===== src/rtl/mul_share_arb.sv =====
// Round-robin arbiter that time-shares one 8x8 multiplier among NREQ requesters.
// Each operation is IDLE (accept) -> MUL (multiply) -> RESP (hold until consumed).

module parallel_multiplier (
    input  logic [7:0]  a_i,
    input  logic [7:0]  b_i,
    output logic [15:0] p_o
);
    // Carry recurrence written bit-serially; synthesis restructures it into lookahead form.
    function automatic logic [15:0] add16(input logic [15:0] x, input logic [15:0] y);
        logic [15:0] g;
        logic [15:0] p;
        logic [15:0] c;
        g    = x & y;
        p    = x ^ y;
        c    = '0;
        for (int i = 0; i < 15; i++) begin
            c[i+1] = g[i] | (p[i] & c[i]);
        end
        return p ^ c;
    endfunction

    logic [15:0] pp  [8];
    logic [15:0] acc [8];

    for (genvar i = 0; i < 8; i++) begin : g_pp
        assign pp[i] = {8'b0, a_i & {8{b_i[i]}}} << i;
    end

    assign acc[0] = pp[0];
    for (genvar i = 1; i < 8; i++) begin : g_sum
        assign acc[i] = add16(acc[i-1], pp[i]);
    end

    assign p_o = acc[7];
endmodule

module mul_share_arb #(
    parameter  int NREQ = 4,
    localparam int IDW  = $clog2(NREQ)
) (
    input  logic              clk,
    input  logic              rst,
    input  logic [NREQ-1:0]   req_valid,
    input  logic [NREQ*8-1:0] req_a,
    input  logic [NREQ*8-1:0] req_b,
    output logic [NREQ-1:0]   req_ready,
    output logic              rsp_valid,
    output logic [IDW-1:0]    rsp_id,
    output logic [15:0]       rsp_data,
    input  logic              rsp_ready,
    output logic              busy
);
    typedef enum logic [1:0] {IDLE, MUL, RESP} state_t;

    state_t         state_q, state_d;
    logic [7:0]     op_a_q, op_b_q;
    logic [15:0]    res_q;
    logic [IDW-1:0] id_q;
    logic [IDW-1:0] last_grant_q;

    logic [15:0]    mul_p;
    logic           gnt_found;
    logic [IDW-1:0] gnt_idx;
    logic [IDW-1:0] cand;
    logic           xfer;

    parallel_multiplier u_mul (
        .a_i (op_a_q),
        .b_i (op_b_q),
        .p_o (mul_p)
    );

    // Scan from the far end back toward last_grant+1 so the nearest valid requester wins.
    always_comb begin
        gnt_found = 1'b0;
        gnt_idx   = '0;
        cand      = '0;
        for (int k = NREQ; k >= 1; k--) begin
            cand = IDW'((int'(last_grant_q) + k) % NREQ);
            if (req_valid[cand]) begin
                gnt_found = 1'b1;
                gnt_idx   = cand;
            end
        end
    end

    assign xfer = (state_q == IDLE) && gnt_found;

    always_comb begin
        req_ready = '0;
        if (xfer) begin
            req_ready[gnt_idx] = 1'b1;
        end
    end

    always_comb begin
        state_d = state_q;
        case (state_q)
            IDLE:    if (gnt_found) state_d = MUL;
            MUL:     state_d = RESP;
            RESP:    if (rsp_ready) state_d = IDLE;
            default: state_d = IDLE;
        endcase
    end

    always_ff @(posedge clk or posedge rst) begin
        if (rst) begin
            state_q      <= IDLE;
            op_a_q       <= '0;
            op_b_q       <= '0;
            res_q        <= '0;
            id_q         <= '0;
            last_grant_q <= IDW'(NREQ - 1);
        end else begin
            state_q <= state_d;
            if (xfer) begin
                op_a_q       <= req_a[{gnt_idx, 3'b000} +: 8];
                op_b_q       <= req_b[{gnt_idx, 3'b000} +: 8];
                id_q         <= gnt_idx;
                last_grant_q <= gnt_idx;
            end
            if (state_q == MUL) begin
                res_q <= mul_p;
            end
        end
    end

    assign rsp_valid = (state_q == RESP);
    assign rsp_id    = id_q;
    assign rsp_data  = res_q;
    assign busy      = (state_q != IDLE);
endmodule


===== config.mk =====
export PLATFORM = asap7
export DESIGN_NAME = mul_share_arb
export DESIGN_NICKNAME = d
export VERILOG_FILES = /design/src/rtl/mul_share_arb.sv
export SDC_FILE = /design/constraint.sdc
export NUM_CORES = 1
export LEC_CHECK = 0
export BUFFER_PORTS_ARGS = -buffer_cell BUFx2_ASAP7_75t_R
export CAP_MARGIN = 40
export CORE_MARGIN = 2
export CORE_UTILIZATION = 51
export CORNER = TC
export CTS_CLUSTER_SIZE = 12
export DETAILED_ROUTE_END_ITERATION = 8
export PLACE_DENSITY_LB_ADDON = 0.15
export SYNTH_ARGS = -nofsm -noshare
export SYNTH_HDL_FRONTEND = slang
export SYNTH_SLANG_ARGS = --single-unit
export TNS_END_PERCENT = 100

===== constraint.sdc =====
# times in ps, capacitances in fF
create_clock -name clk -period 1020 [get_ports clk]
set_input_delay 51 -clock clk [delete_from_list [all_inputs] [get_ports clk]]
set_output_delay 51 -clock clk [all_outputs]
set_load 1 [all_outputs]

===== asap7_excerpts/config.mk =====
# Excerpt of asap7/config.mk
# A value set with ?= is a default, which the design's own settings replace.
export DONT_USE_CELLS          = *x1p*_ASAP7* *xp*_ASAP7*
export DONT_USE_CELLS          += SDF* ICG*
export PLACE_DENSITY ?= 0.60
export MIN_ROUTING_LAYER       ?= M2
export MIN_CLK_ROUTING_LAYER   ?= M4
export MAX_ROUTING_LAYER       ?= M7

===== asap7_excerpts/tech.lef =====
# Excerpt of asap7/lef/asap7_tech_1x_201209.lef
LAYER M1
  TYPE ROUTING ;
  DIRECTION VERTICAL ;
  PITCH 0.036 ;
  WIDTH 0.018 ;
END M1
LAYER M2
  TYPE ROUTING ;
  DIRECTION HORIZONTAL ;
  WIDTH 0.018 ;
  PITCH 0.045 0.036 ;
END M2
LAYER M3
  TYPE ROUTING ;
  DIRECTION VERTICAL ;
  PITCH 0.036 ;
  WIDTH 0.018 ;
END M3
LAYER M4
  TYPE ROUTING ;
  DIRECTION HORIZONTAL ;
  PITCH 0.048 ;
  WIDTH 0.024 ;
END M4
LAYER M5
  TYPE ROUTING ;
  DIRECTION VERTICAL ;
  PITCH 0.048 ;
  WIDTH 0.024 ;
END M5
LAYER M6
  TYPE ROUTING ;
  DIRECTION HORIZONTAL ;
  PITCH 0.064 ;
  WIDTH 0.032 ;
END M6
LAYER M7
  TYPE ROUTING ;
  DIRECTION VERTICAL ;
  PITCH 0.064 ;
  WIDTH 0.032 ;
  TYPE ROUTING ;
  DIRECTION VERTICAL ;
END M7
# Excerpt of asap7/lef/asap7sc7p5t_28_R_1x_220121a.lef
SITE asap7sc7p5t
  CLASS CORE ;
  SIZE 0.054 BY 0.270 ;
END asap7sc7p5t

===== asap7_excerpts/setRC.tcl =====
# Excerpt of asap7/setRC.tcl
# Resistance in kohm and capacitance in fF, per um of wire. Final timing uses extracted values instead.
set_layer_rc -layer M2 -resistance 4.62311E-02 -capacitance 1.84542E-01
set_layer_rc -layer M3 -resistance 3.63251E-02 -capacitance 1.53955E-01
set_layer_rc -layer M4 -resistance 2.03083E-02 -capacitance 1.89434E-01
set_layer_rc -layer M5 -resistance 1.93005E-02 -capacitance 1.71593E-01
set_layer_rc -layer M6 -resistance 1.18619E-02 -capacitance 1.76146E-01
set_layer_rc -layer M7 -resistance 1.25311E-02 -capacitance 1.47030E-01
set_wire_rc -signal -resistance 3.23151E-02 -capacitance 1.73323E-01
set_wire_rc -clock -resistance 5.13971E-02 -capacitance 1.44549E-01

===== asap7_excerpts/cells.lib =====
/* Excerpt of the cell library that the flow read, with its values unchanged. Cells: for some kinds
   of gate, the type with the most total area after synthesis of the first run. It also covers part
   of the worst setup path after synthesis of the first run. Some of that path's arcs have their
   delay table, with only the index points near the path's slews and loads. Where several tables fit
   an arc's edges, the slowest sets its delay; tables that set no delay on this path are left out.
   Further tables are examples, with their first few index points only. Units and nominal
   conditions, the same in each file, are given once. Other cells, attributes and tables are
   omitted. */
/* asap7/lib/NLDM/asap7sc7p5t_INVBUF_RVT_TT_nldm_220122.lib.gz */
library (asap7sc7p5t_INVBUF_RVT_TT_nldm_211120) {
  delay_model : table_lookup;
  capacitive_load_unit (1,ff);
  leakage_power_unit : "1pW";
  time_unit : "1ps";
  voltage_unit : "1V";
  input_threshold_pct_fall : 50;
  input_threshold_pct_rise : 50;
  nom_temperature : 25;
  nom_voltage : 0.7;
  output_threshold_pct_fall : 50;
  output_threshold_pct_rise : 50;
  slew_lower_threshold_pct_fall : 10;
  slew_lower_threshold_pct_rise : 10;
  slew_upper_threshold_pct_fall : 90;
  slew_upper_threshold_pct_rise : 90;
  operating_conditions (PVT_0P7V_25C) {
    process : 1;
    temperature : 25;
    voltage : 0.7;
  }
  lu_table_template (delay_template_7x7_x1) {
    variable_1 : input_net_transition;
    variable_2 : total_output_net_capacitance;
  }
  cell (BUFx2_ASAP7_75t_R) {
    area : 0.0729;
    pin (Y) {
      direction : output;
      function : "A";
      timing () {
        related_pin : "A";
        timing_sense : positive_unate;
        timing_type : combinational;
        cell_fall (delay_template_7x7_x1) {
          index_1 ("5, 10, 20");
          index_2 ("2.88, 5.76, 11.52, 23.04");
          values ( \
            "21.5177, 26.7805, 36.4587, 55.2937", \
            "23.2247, 28.4881, 38.1668, 57.0363", \
            "26.8191, 32.0155, 41.7962, 60.6564" \
          );
        }
      }
    }
    pin (A) {
      direction : input;
      capacitance : 0.534279;
    }
  }
  cell (INVx1_ASAP7_75t_R) {
    area : 0.04374;
    leakage_power () {
      value : 51.1588;
    }
    pin (Y) {
      direction : output;
      function : "!A";
      timing () {
        related_pin : "A";
        timing_sense : negative_unate;
        timing_type : combinational;
        cell_rise (delay_template_7x7_x1) {
          index_1 ("5, 10, 20, 40");
          index_2 ("1.44, 2.88");
          values ( \
            "9.84125, 15.5755", \
            "11.6159, 17.3129", \
            "15.2686, 21.1646", \
            "20.6986, 28.2361" \
          );
        }
      }
    }
    pin (A) {
      direction : input;
      capacitance : 0.619928;
    }
  }
}
/* asap7/lib/NLDM/asap7sc7p5t_OA_RVT_TT_nldm_211120.lib.gz */
library (asap7sc7p5t_OA_RVT_TT_nldm_211120) {
  lu_table_template (delay_template_7x7_x1) {
    variable_1 : input_net_transition;
    variable_2 : total_output_net_capacitance;
  }
  cell (OA21x2_ASAP7_75t_R) {
    area : 0.10206;
    pin (Y) {
      direction : output;
      function : "(A1 * B) + (A2 * B)";
      timing () {
        related_pin : "B";
        timing_sense : positive_unate;
        timing_type : combinational;
        when : "(A1 * !A2)";
        cell_rise (delay_template_7x7_x1) {
          index_1 ("5, 10, 20");
          index_2 ("1.44, 2.88, 5.76");
          values ( \
            "21.7928, 25.4705, 31.8497", \
            "22.9436, 26.6196, 33.0126", \
            "25.2324, 28.9025, 35.2839" \
          );
        }
      }
    }
    pin (A1) {
      direction : input;
      capacitance : 0.554684;
    }
    pin (A2) {
      direction : input;
      capacitance : 0.584891;
    }
    pin (B) {
      direction : input;
      capacitance : 0.572654;
    }
  }
}
/* asap7/lib/NLDM/asap7sc7p5t_SEQ_RVT_TT_nldm_220123.lib */
library (asap7sc7p5t_SEQ_RVT_TT_nldm_220123) {
  lu_table_template (delay_template_7x7) {
    variable_1 : input_net_transition;
    variable_2 : total_output_net_capacitance;
  }
  power_lut_template (passive_power_template_7x1) {
    variable_1 : input_transition_time;
  }
  cell (DFFASRHQNx1_ASAP7_75t_R) {
    area : 0.37908;
    leakage_power () {
      value : 288.555;
    }
    pin (QN) {
      direction : output;
      function : "IQN";
      timing () {
        related_pin : "CLK";
        timing_sense : non_unate;
        timing_type : rising_edge;
        cell_fall (delay_template_7x7) {
          index_1 ("5, 10");
          index_2 ("0.72, 1.44");
          values ( \
            "52.3163, 58.133", \
            "54.0278, 59.8579" \
          );
        }
      }
    }
    pin (CLK) {
      direction : input;
      capacitance : 0.462899;
      internal_power () {
        when : "(!D * !RESETN * !SETN * !QN)";
        rise_power (passive_power_template_7x1) {
          index_1 ("5, 10, 20");
          values ( \
            "0.267014, 0.264108, 0.259228" \
          );
        }
      }
    }
    pin (D) {
      direction : input;
      capacitance : 0.561679;
    }
    pin (RESETN) {
      direction : input;
      capacitance : 0.73979;
    }
    pin (SETN) {
      direction : input;
      capacitance : 1.07945;
    }
    ff (IQN,IQNN) {
      clear : "!SETN";
      clocked_on : "CLK";
      next_state : "!D";
      preset : "!RESETN";
    }
  }
}
/* asap7/lib/NLDM/asap7sc7p5t_SIMPLE_RVT_TT_nldm_211120.lib.gz */
library (asap7sc7p5t_SIMPLE_RVT_TT_nldm_211120) {
  lu_table_template (delay_template_7x7_x1) {
    variable_1 : input_net_transition;
    variable_2 : total_output_net_capacitance;
  }
  power_lut_template (power_template_7x7_x1) {
    variable_1 : input_transition_time;
    variable_2 : total_output_net_capacitance;
  }
  cell (FAx1_ASAP7_75t_R) {
    area : 0.20412;
    leakage_power () {
      value : 212.189;
    }
    pin (CON) {
      direction : output;
      function : "(!A * !B) + (!A * !CI) + (!B * !CI)";
      timing () {
        related_pin : "A";
        timing_sense : negative_unate;
        timing_type : combinational;
        when : "(B * !CI)";
        cell_rise (delay_template_7x7_x1) {
          index_1 ("20, 40");
          index_2 ("0.72, 1.44");
          values ( \
            "23.9436, 29.6903", \
            "29.1153, 35.0914" \
          );
        }
      }
      internal_power () {
        related_pin : "CI";
        when : "(!A * B)";
        rise_power (power_template_7x7_x1) {
          index_1 ("5, 10, 20");
          index_2 ("0.72, 1.44, 2.88");
          values ( \
            "0.210659, 0.211477, 0.212252", \
            "0.209169, 0.209889, 0.210842", \
            "0.204622, 0.206806, 0.208157" \
          );
        }
      }
    }
    pin (SN) {
      direction : output;
      function : "(A * B * !CI) + (A * !B * CI) + (!A * B * CI) + (!A * !B * !CI)";
    }
    pin (A) {
      direction : input;
      capacitance : 1.82696;
    }
    pin (B) {
      direction : input;
      capacitance : 1.99671;
    }
    pin (CI) {
      direction : input;
      capacitance : 1.49446;
    }
  }
  cell (NOR2x1_ASAP7_75t_R) {
    area : 0.08748;
    leakage_power () {
      value : 82.0628;
    }
    pin (Y) {
      direction : output;
      function : "(!A * !B)";
    }
    pin (A) {
      direction : input;
      capacitance : 1.00136;
    }
    pin (B) {
      direction : input;
      capacitance : 1.01718;
    }
  }
  cell (OR3x1_ASAP7_75t_R) {
    area : 0.08748;
    pin (Y) {
      direction : output;
      function : "(A) + (B) + (C)";
      timing () {
        related_pin : "C";
        timing_sense : positive_unate;
        timing_type : combinational;
        cell_fall (delay_template_7x7_x1) {
          index_1 ("10, 20, 40, 80");
          index_2 ("0.72, 1.44, 2.88, 5.76");
          values ( \
            "29.074, 32.6708, 38.621, 48.8835", \
            "31.1625, 34.7543, 40.6799, 50.9759", \
            "34.8504, 38.4776, 44.4442, 54.7112", \
            "40.131, 43.9123, 50.0861, 60.5315" \
          );
        }
      }
    }
    pin (A) {
      direction : input;
      capacitance : 0.591509;
    }
    pin (B) {
      direction : input;
      capacitance : 0.553062;
    }
    pin (C) {
      direction : input;
      capacitance : 0.553348;
    }
  }
}

Use of the excerpt's cells after synthesis of the first run
Cells by type
  DFFASRHQNx1: number 38, area of all instances 14.405 µm²
  FAx1: number 46, area of all instances 9.390 µm²
  NOR2x1: number 61, area of all instances 5.336 µm²
  INVx1: number 117, area of all instances 5.118 µm²
  OA21x2: number 21, area of all instances 2.143 µm²
  BUFx2: number 25, area of all instances 1.822 µm²
  OR3x1: number 13, area of all instances 1.137 µm²
  types not in the excerpt (21): number 149, area of all instances 15.411 µm²
  total: number 470, area of all instances 54.762 µm²

Slew, load and delay along the worst setup path after synthesis of the first run
No wires, ideal clock.
Start of the path
  kind: reg2reg
  launch clock arrival: 0.0 ps
Arc by arc
  DFFASRHQNx1: pins CLK->QN, edge in and out rise->fall, input transition 0.0 ps, fanout 1, load capacitance 0.53 fF, arc delay 49.1 ps
  BUFx2: pins A->Y, edge in and out fall->fall, input transition 19.5 ps, fanout 9, load capacitance 7.74 fF, arc delay 35.2 ps
  OR2x2: pins B->Y, edge in and out fall->fall, input transition 30.2 ps, fanout 2, load capacitance 2.38 fF, arc delay 32.6 ps
  OR3x1: pins C->Y, edge in and out fall->fall, input transition 14.7 ps, fanout 1, load capacitance 2.00 fF, arc delay 36.0 ps
  FAx1: pins B->CON, edge in and out fall->rise, input transition 20.7 ps, fanout 1, load capacitance 2.00 fF, arc delay 35.7 ps
  FAx1: pins B->SN, edge in and out rise->fall, input transition 54.5 ps, fanout 1, load capacitance 0.62 fF, arc delay 49.3 ps
  INVx1: pins A->Y, edge in and out fall->rise, input transition 27.6 ps, fanout 1, load capacitance 1.49 fF, arc delay 17.6 ps
  FAx1: pins CI->SN, edge in and out rise->fall, input transition 20.3 ps, fanout 2, load capacitance 1.80 fF, arc delay 61.8 ps
  OR3x1: pins C->Y, edge in and out fall->fall, input transition 44.7 ps, fanout 2, load capacitance 1.16 fF, arc delay 37.7 ps
  INVx1: pins A->Y, edge in and out fall->rise, input transition 15.5 ps, fanout 1, load capacitance 2.00 fF, arc delay 15.9 ps
  FAx1: pins B->SN, edge in and out rise->fall, input transition 21.2 ps, fanout 2, load capacitance 1.80 fF, arc delay 62.3 ps
  OR3x1: pins C->Y, edge in and out fall->fall, input transition 45.0 ps, fanout 2, load capacitance 1.16 fF, arc delay 37.7 ps
  [... 13 more ...]
  INVx1: pins A->Y, edge in and out rise->fall, input transition 34.3 ps, fanout 1, load capacitance 1.49 fF, arc delay 16.8 ps
  FAx1: pins CI->CON, edge in and out fall->rise, input transition 18.3 ps, fanout 1, load capacitance 0.62 fF, arc delay 21.8 ps
  INVx1: pins A->Y, edge in and out rise->fall, input transition 34.3 ps, fanout 1, load capacitance 1.49 fF, arc delay 16.8 ps
  FAx1: pins CI->CON, edge in and out fall->rise, input transition 18.3 ps, fanout 1, load capacitance 0.62 fF, arc delay 21.8 ps
  INVx1: pins A->Y, edge in and out rise->fall, input transition 34.3 ps, fanout 1, load capacitance 1.49 fF, arc delay 16.8 ps
  FAx1: pins CI->CON, edge in and out fall->rise, input transition 18.3 ps, fanout 1, load capacitance 0.62 fF, arc delay 21.8 ps
  INVx1: pins A->Y, edge in and out rise->fall, input transition 34.3 ps, fanout 1, load capacitance 1.83 fF, arc delay 18.2 ps
  FAx1: pins A->CON, edge in and out fall->rise, input transition 20.3 ps, fanout 1, load capacitance 0.62 fF, arc delay 23.2 ps
  INVx1: pins A->Y, edge in and out rise->fall, input transition 34.6 ps, fanout 1, load capacitance 1.49 fF, arc delay 16.8 ps
  FAx1: pins CI->SN, edge in and out fall->fall, input transition 18.4 ps, fanout 1, load capacitance 0.95 fF, arc delay 44.9 ps
  NAND2x1: pins A->Y, edge in and out fall->rise, input transition 30.7 ps, fanout 1, load capacitance 0.57 fF, arc delay 18.0 ps
  OA21x2: pins B->Y, edge in and out rise->rise, input transition 17.5 ps, fanout 1, load capacitance 0.56 fF, arc delay 22.4 ps
End of the path
  data arrival time: 1136.8 ps
  required time: 1001.2 ps
  setup slack: -135.7 ps

==> results of run 1 <==
==> metal layers <==
| layer | wire, µm | part of all wire (%) |
|---|---|---|
| M7 | 0 | 0 |
| M5 | 32 | 2.9 |
| M2 | 388 | 35 |
| M6 | 0 | 0 |
| M4 | 166 | 15 |
| M3 | 516 | 47 |
==> through the flow <==
stage                     cells  hold WS, ps  util (%)  setup TNS [ps]
after floorplan             507        54.76         -          -308.8
after global placement      672        57.75     63.73          -216.5
after detailed placement    672        58.20     63.73          -344.2
after CTS                   681        12.25     64.48          -333.5
after global routing        685        9.279     64.82          -628.9
final                       685        14.68     64.82          -328.8
==> cell type report <==
class	count	share of cell area, %
multi-input combinational	285	49.48
clock buffer	6	0.8119
clock inverter	2	0.2194
inverter	118	7.790
tie	38	2.502
timing repair buffer	124	14.26
tap	74	3.248
sequential	38	21.68
==> critical path, delay by kind of cell, from the launching register on <==
kind                       cells  cell delay [ps]
AOI/OAI and AO/OA              1               25
and+or+nand+nor                6              199
DFF                            1               66
adders and majority gates     16              573
buffers and inverters         14              258
==> how the worst min path moves through the flow <==
stage,startpoint,endpoint
6_report,rsp_ready,state_q[1]
3_5_place_dp,rsp_data[0],rsp_data[0]
2_1_floorplan,rsp_data[0],rsp_data[0]
4_1_cts,rsp_ready,state_q[1]
3_3_place_gp,rsp_data[0],rsp_data[0]
5_1_grt,rsp_ready,state_q[1]
==> flip-flops by register name (all words and copies together) (netlist names) <==
register and count:
last_grant_q 2, op_a_q 8, op_b_q 8, rsp_data 16
rsp_id 2, state_q 2
==> synth_stat cells, drive strengths merged <==
cell type / n / area, µm²
OA211: 3 / 0.3499
BUF: 28 / 2.260
OAI21: 9 / 1.050
OAI22: 1 / 0.1458
OA21: 21 / 2.143
TIEHI: 1 / 0.04374
XNOR2: 2 / 0.3208
AOI211: 1 / 0.1750
AO221: 16 / 2.435
AOI221: 2 / 0.4082
OR3: 13 / 1.137
AOI21: 2 / 0.2333
NOR2: 61 / 5.336
AND3: 10 / 0.8748
XOR2: 1 / 0.1604
NOR3: 1 / 0.1604
DFFASRHQN: 38 / 14.41
MAJ: 1 / 0.1312
AO21: 34 / 2.974
AND2: 48 / 4.316
OR2: 3 / 0.2624
FA: 46 / 9.390
INV: 118 / 5.176
NAND2: 10 / 0.8748
==> logic make-up (layout without fill, tap and decap cells) <==
| group | Yosys count | in the layout | share of synthesized area, % |
|---|---|---|---|
| AOI/OAI and AO/OA | 89 | 89 | 18.10 |
| xor gates and xnor gates | 3 | 3 | 0.8786 |
| adders and majority gates | 47 | 47 | 17.39 |
| buffers and inverters | 146 | 250 | 13.58 |
| DFF | 38 | 38 | 26.30 |
| other | 1 | 38 | 0.07987 |
| and+or+nand+nor | 146 | 146 | 23.67 |
==> placed cells by master (no fill, tap or decap), types with 2 or more instances in the layout <==
cell	count
INVx1	117
BUFx2	99
NOR2x1	61
AND2x2	46
FAx1	46
DFFASRHQNx1	38
TIEHIx1	38
AO21x1	34
BUFx3	30
OA21x2	21
OR3x1	13
NAND2x1	10
AND3x1	10
OAI21x1	9
AO221x1	9
AO221x2	7
OA211x2	3
OR2x2	3
AOI221x1	2
AOI21x1	2
AND2x4	2
XNOR2x2	2
INVx3	2
==> repair_timing <==
action	4_1_cts	5_1_grt
cloned	0	0
setup endpoints to repair	5	6
setup buffers	1	4
pin swaps	5	25
hold buffers	0	0
==> qor.csv, run 1 <==
metric,value,unit
r2r_end,rsp_data[14],
vias,4022,
worst_pin_slew,211.8,ps
holdPathStages,3,
drt_pass1_iterations,4,
io_pins,95,
seq_area,14.41,µm²
cts_root_buffer,BUFx2,
grt.busiest_layer,M2,
r2r-start,op_b_q[1],
clock_latency,55,ps
cts_num_sinks,38,
chipHeight,14.36,µm
avgViaCountPerCell,5.872,
slowest_delay,66,ps
hold_path.class,input pin to flip-flop,
post_cts_resized,0,
cp-end-kind,flip-flop,
gr-usage-m4,4.580,%
regToRegSetupSlack,-120,ps
drive_gt1_share,35.84,%
setup_ws,-119.5,ps
grt_pass1_wl,1.869,mm
initial_core_util,53.43,%
drt_wl_total,1.103,mm
skew,4.642,ps
hold_violations,0,
antenna_cells,0,
ys_types,28,
required,1059,ps
avgSynthCellArea,0.1165,µm²
io_buffers,94,
h-tree-depth,2,
status,"complete, but fails checks",
place_area,65.32,µm²
grt_usage,6.691,%
violations,setup timing,
cts_tree,done,
dp_slack,-123.9,ps
cap_violations,0,
worstSetupPathType,flip-flop to flip-flop,
clock_path_buffers,2,
drtIter0Drc,105,
dieWidth,14.36,µm
startpoint,op_b_q[1],
cts_made_buffers,5,
start_kind,flip-flop,
syn_inst,470,
overflow,0,
clk_pin_slew_worst_paths,36,ps
wl_per_cell,1.610,µm
gr-usage-m2,13.47,%
period_minus_slack,1140,ps
core-area,102.5,µm²
ys_seq_area_share,26.30,%
dieArea,206.3,µm²
worst_ep_arrival_time,1178,ps
dp_hpwl,964.4,µm
multi_input_area,32.88,µm²
grt_pass1_vias,3993,
final_area,66.44,µm²
maxSlewHeadroom,33.83,%
place.gp.congestion,0.5708,
ant_nets,0,
reg2reg_depth,37,
cp_max_fo,2,
syn_area,54.76,µm²
use_m3,12.94,%
crit_slowest_cell,DFFASRHQNx1,
timing.fmax,877.6,MHz
period_share,111.7,%
crit_end,rsp_data[14],
yosysWarnings,1,
ys_ff_latch,38,
rsz0062_at_grt,true,
grt_max_degree,39,
crit_top_cell,FAx1,
fillCellCount,571,
area_growth,21.33,%
drc,0,
setup_viol,4,
nNetsFinal,727,
floorplan.rows,37,
finalMaxSlewViolations,0,
Power of run 1 is left out: the tool's default activity adds up to more than one toggle a clock period on the data nets, which glitch-free logic cannot reach.
==> run 2, diff against run 1 <==
--- a/config.mk
+++ b/config.mk
@@ -13,6 +13,7 @@
 export CTS_CLUSTER_SIZE = 12
 export DETAILED_ROUTE_END_ITERATION = 8
 export PLACE_DENSITY_LB_ADDON = 0.15
+export REMOVE_ABC_BUFFERS = 1
 export SYNTH_ARGS = -nofsm -noshare
 export SYNTH_HDL_FRONTEND = slang
 export SYNTH_SLANG_ARGS = --single-unit
==> qor.csv, run 2 (synthesized netlist as in run 1, its figures left out) <==
metric,value,unit
status,"complete, but fails checks",
violations,setup timing,
drc,0,
drt_pass1_iterations,4,
timing.fmax,889.5,MHz
worst_pin_slew,211.6,ps
crit_buf_inv,13,
ant_nets,0,
worst_ep_arrival_time,1163,ps
crit_slowest_cell,DFFASRHQNx1,
chipHeight,14.36,µm
skew,4.927,ps
mostFrequentLayoutCell,INVx1,
avgViaCountPerCell,5.808,
maxSlewHeadroom,33.89,%
grt_pass1_vias,4142,
cts_made_buffers,5,
layout_common_cells,"INVx1, BUFx2, NOR2x1",
reg2reg_depth,36,
drive_gt1_share,36.05,%
clock_latency,55,ps
floorplan.rows,37,
vias,3990,
drt_wl_total,1.069,mm
cts_num_sinks,38,
postCtsHoldBufs,0,
start_kind,flip-flop,
wl_per_cell,1.556,µm
clk_pin_slew_worst_paths,36,ps
startpoint,op_b_q[1],
core-area,102.5,µm²
required,1059,ps
worstSetupPathType,flip-flop to flip-flop,
finalMaxSlewViolations,0,
postLayoutCoreUtil,65.14,%
period_minus_slack,1124,ps
io_buffers,94,
drtIter0Drc,155,
period_share,110.2,%
cts_root_buffer,BUFx2,
dieWidth,14.36,µm
io_pins,95,
h-tree-depth,2,
cp.depth,36,
largest_register_ffs,16,
setup_ws,-104.3,ps
cp-end-kind,flip-flop,
antenna_cells,0,
hold_slack,14.09,ps
regToRegSetupSlack,-104,ps
clock_path_buffers,2,
setup_viol,4,
nNetsFinal,729,
hold_violations,0,
slowest_delay,68,ps
crit_top_cell,FAx1,
dp_hpwl,924.3,µm
rsz0062_at_grt,true,
grt_pass1_wl,1.859,mm
crit_end,rsp_data[14],
cp_top_family,adder cells,
cp_max_fo,2,
place.gp.congestion,0.5626,
dp_slack,-126.5,ps
grt_max_degree,39,
r2r-start,op_b_q[1],
cap_violations,0,
hold_path.class,input pin to flip-flop,
r2r_end,rsp_data[14],
area_growth,21.91,%
initial_core_util,53.43,%
overflow,0,
dieArea,206.3,µm²
grt_usage,6.537,%
cts_tree,done,
## run 2: timing repair
action                     in CTS  in global routing
setup buffers                   4                  0
pin swaps                      35                 15
setup endpoints to repair       5                  5
gates resized for setup         0                  0
## run 2: worst min path at each step
stage                      startpoint     endpoint  slack [ps]  cells past startpoint
final                       rsp_ready   state_q[1]          14                      3
after global routing        rsp_ready   state_q[1]           9                      3
after CTS                   rsp_ready   state_q[1]          12                      3
after detailed placement  rsp_data[0]  rsp_data[0]          57                      1
after global placement    rsp_data[0]  rsp_data[0]          57                      1
after floorplan           rsp_data[0]  rsp_data[0]          55                      1
## run 2: worst register-to-register path, delay by kind of cell (launching register included)
family / cells / stage delay (ps)
compound gates: 1 / 25
flops: 1 / 68
simple gates: 7 / 234
fa+ha+maj: 15 / 549
buf+inv: 13 / 233
## run 2: final cells by class
class                           count  area (µm²)
Fill cell                         592       35.74
Inverter                          118       5.176
Clock inverter                      1     0.08748
Multi-Input combinational cell    285       32.88
Clock buffer                        7      0.7436
Tap cell                           74       2.158
Timing Repair Buffer              126       9.652
Sequential cell                    38       14.41
Tie cell                           38       1.662
## run 2: metal layers
layer  track usage [%]  vias up  routed length (µm)  share of wire, %
M7                   0        -                   0                 0
M6                   0        0                   0                 0
M5               1.947        0                  40               3.7
M4               3.675       45                 136                13
M3               13.24      200                 520                49
M2               13.06     2172                 371                35
M1                   -     1573                   -                 -
## run 2: through the flow
step / instance area, µm² / cells / setup TNS [ps]
finish: 66.76 / 687 / -264.6
global route: 66.76 / 687 / -575.4
detailed placement: 65.58 / 675 / -350.6
floorplan: 54.12 / 479 / -516.0
global placement: 65.58 / 675 / -256.5
CTS: 66.76 / 687 / -296.1
Power of run 2 is left out for the same reason.
==> run 3, diff against run 2 <==
--- a/config.mk
+++ b/config.mk
@@ -8,7 +8,7 @@
 export BUFFER_PORTS_ARGS = -buffer_cell BUFx2_ASAP7_75t_R
 export CAP_MARGIN = 40
 export CORE_MARGIN = 2
-export CORE_UTILIZATION = 51
+export CORE_UTILIZATION = 56
 export CORNER = TC
 export CTS_CLUSTER_SIZE = 12
 export DETAILED_ROUTE_END_ITERATION = 8
==> constraint.sdc (replaced) <==
# times in ps, capacitances in fF
create_clock -name clk -period 1120 [get_ports clk]
set_input_delay 56 -clock clk [delete_from_list [all_inputs] [get_ports clk]]
set_output_delay 56 -clock clk [all_outputs]
set_load 1 [all_outputs]
==> qor.csv, run 3 (synthesized netlist as in run 1, its figures left out) <==
metric,value,unit
hold_violations,0,
rsz0062_at_grt,true,
grt_usage,7.039,%
hold_slack,19.40,ps
worst_pin_slew,215.1,ps
layout_common_cells,"INVx1, BUFx2, NOR2x1",
cp_top_family,adder cells,
cts_root_buffer,BUFx2,
antenna_cells,0,
seq_area,14.41,µm²
crit_slowest_cell,DFFASRHQNx1,
clk_pin_slew_worst_paths,37,ps
drc,0,
multi_input_area,32.88,µm²
dp_hpwl,917.7,µm
drt_pass1_iterations,3,
period_minus_slack,1118,ps
io_pins,95,
worst_ep_arrival_time,1157,ps
clock_path_buffers,2,
grt_pass1_vias,4021,
slowest_delay,66,ps
status,"complete, no violations",
setup_viol,0,
dieWidth,13.89,µm
wl_per_cell,1.593,µm
vias,4014,
mostFrequentLayoutCell,INVx1,
period_share,99.85,%
timing.fmax,894.2,MHz
initial_core_util,57.33,%
finalMaxSlewViolations,0,
crit_buf_inv,17,
crit_top_cell,FAx1,
place.gp.congestion,0.5673,
required,1158,ps
grt_max_degree,39,
h-tree-depth,2,
hold_path.class,input pin to flip-flop,
largest_register_ffs,16,
avgViaCountPerCell,5.903,
dieArea,192.9,µm²
floorplan.rows,36,
io_buffers,94,
cts_made_buffers,5,
postCtsHoldBufs,0,
drt_wl_total,1.083,mm
post_cts_resized,0,
worstSetupPathType,flip-flop to flip-flop,
maxSlewHeadroom,32.77,%
drtIter0Drc,95,
area_growth,20.98,%
core-area,95.53,µm²
drive_gt1_share,35.53,%
cp-end-kind,flip-flop,
wl_m3,541,µm
chipHeight,13.89,µm
start_kind,flip-flop,
fillCellCount,570,
cts_tree,done,
overflow,0,
ant_nets,0,
nNetsFinal,724,
wl_m2,359,µm
cts_num_sinks,38,
wl_m4,130,µm
cap_violations,0,
skew,5.529,ps
grt_pass1_wl,1.849,mm
cp_max_fo,3,
clock_latency,54,ps
run 3: area by class of cell:
cell class,instances,share of cell area [%]
Sequential cell,38,21.74
Clock buffer,8,1.232
Tie cell,38,2.509
Inverter,118,7.813
Timing Repair Buffer,121,13.91
Multi-Input combinational cell,285,49.63
Tap cell,72,3.169
run 3: path summary, 6_finish.rpt:
check / startpoint / end / slack, ps / cells after the start
max: op_b_q[1] / rsp_data[14] / 2 / 40
min: rsp_ready / state_q[1] / 19 / 3
max reg2reg: op_b_q[1] / rsp_data[14] / 2 / 40
min reg2reg: rsp_data[0] / rsp_data[0] / 55 / 1
max in group asynchronous: rst / last_grant_q[1] / 1022 / 3
min in group asynchronous: rst / rsp_data[5] / 31 / 3
run 3: worst min-delay path, delay by kind of cell:
kind | cells | cell delay [ps]
buffers and inverters | 2 | 19
AO/OA/AOI/OAI | 1 | 19
run 3: routing by layer:
metal | share of wire, % | GRT usage [%] | up-vias
M7 | 0 | 0 | -
M6 | 0 | 0 | 0
M5 | 4.7 | 2.266 | 0
M4 | 12 | 3.859 | 51
M3 | 50 | 14.58 | 223
M2 | 33 | 13.67 | 2178
M1 | - | - | 1562
run 3: timing repair:
item | CTS | global route
pin swaps | 18 | 42
setup buffers | 3 | 5
endpoints found under the setup margin | 3 | 3
run 3: per-stage QoR:
step / setup slack (ps) / area [µm²] / instances / utilization [%] / setup TNS, ps
2_1_floorplan: -55.79 / 54.12 / 479 / - / -95.02
3_3_place_gp: -11.34 / 64.74 / 664 / 67.77 / -11.34
3_5_place_dp: -44.93 / 64.74 / 664 / 67.77 / -68.12
4_1_cts: -10.92 / 65.81 / 675 / 68.90 / -10.92
5_1_grt: -64.41 / 66.25 / 680 / 69.35 / -135.9
6_report: 1.671 / 66.25 / 680 / 69.35 / 0
Power of run 3 is left out for the same reason.
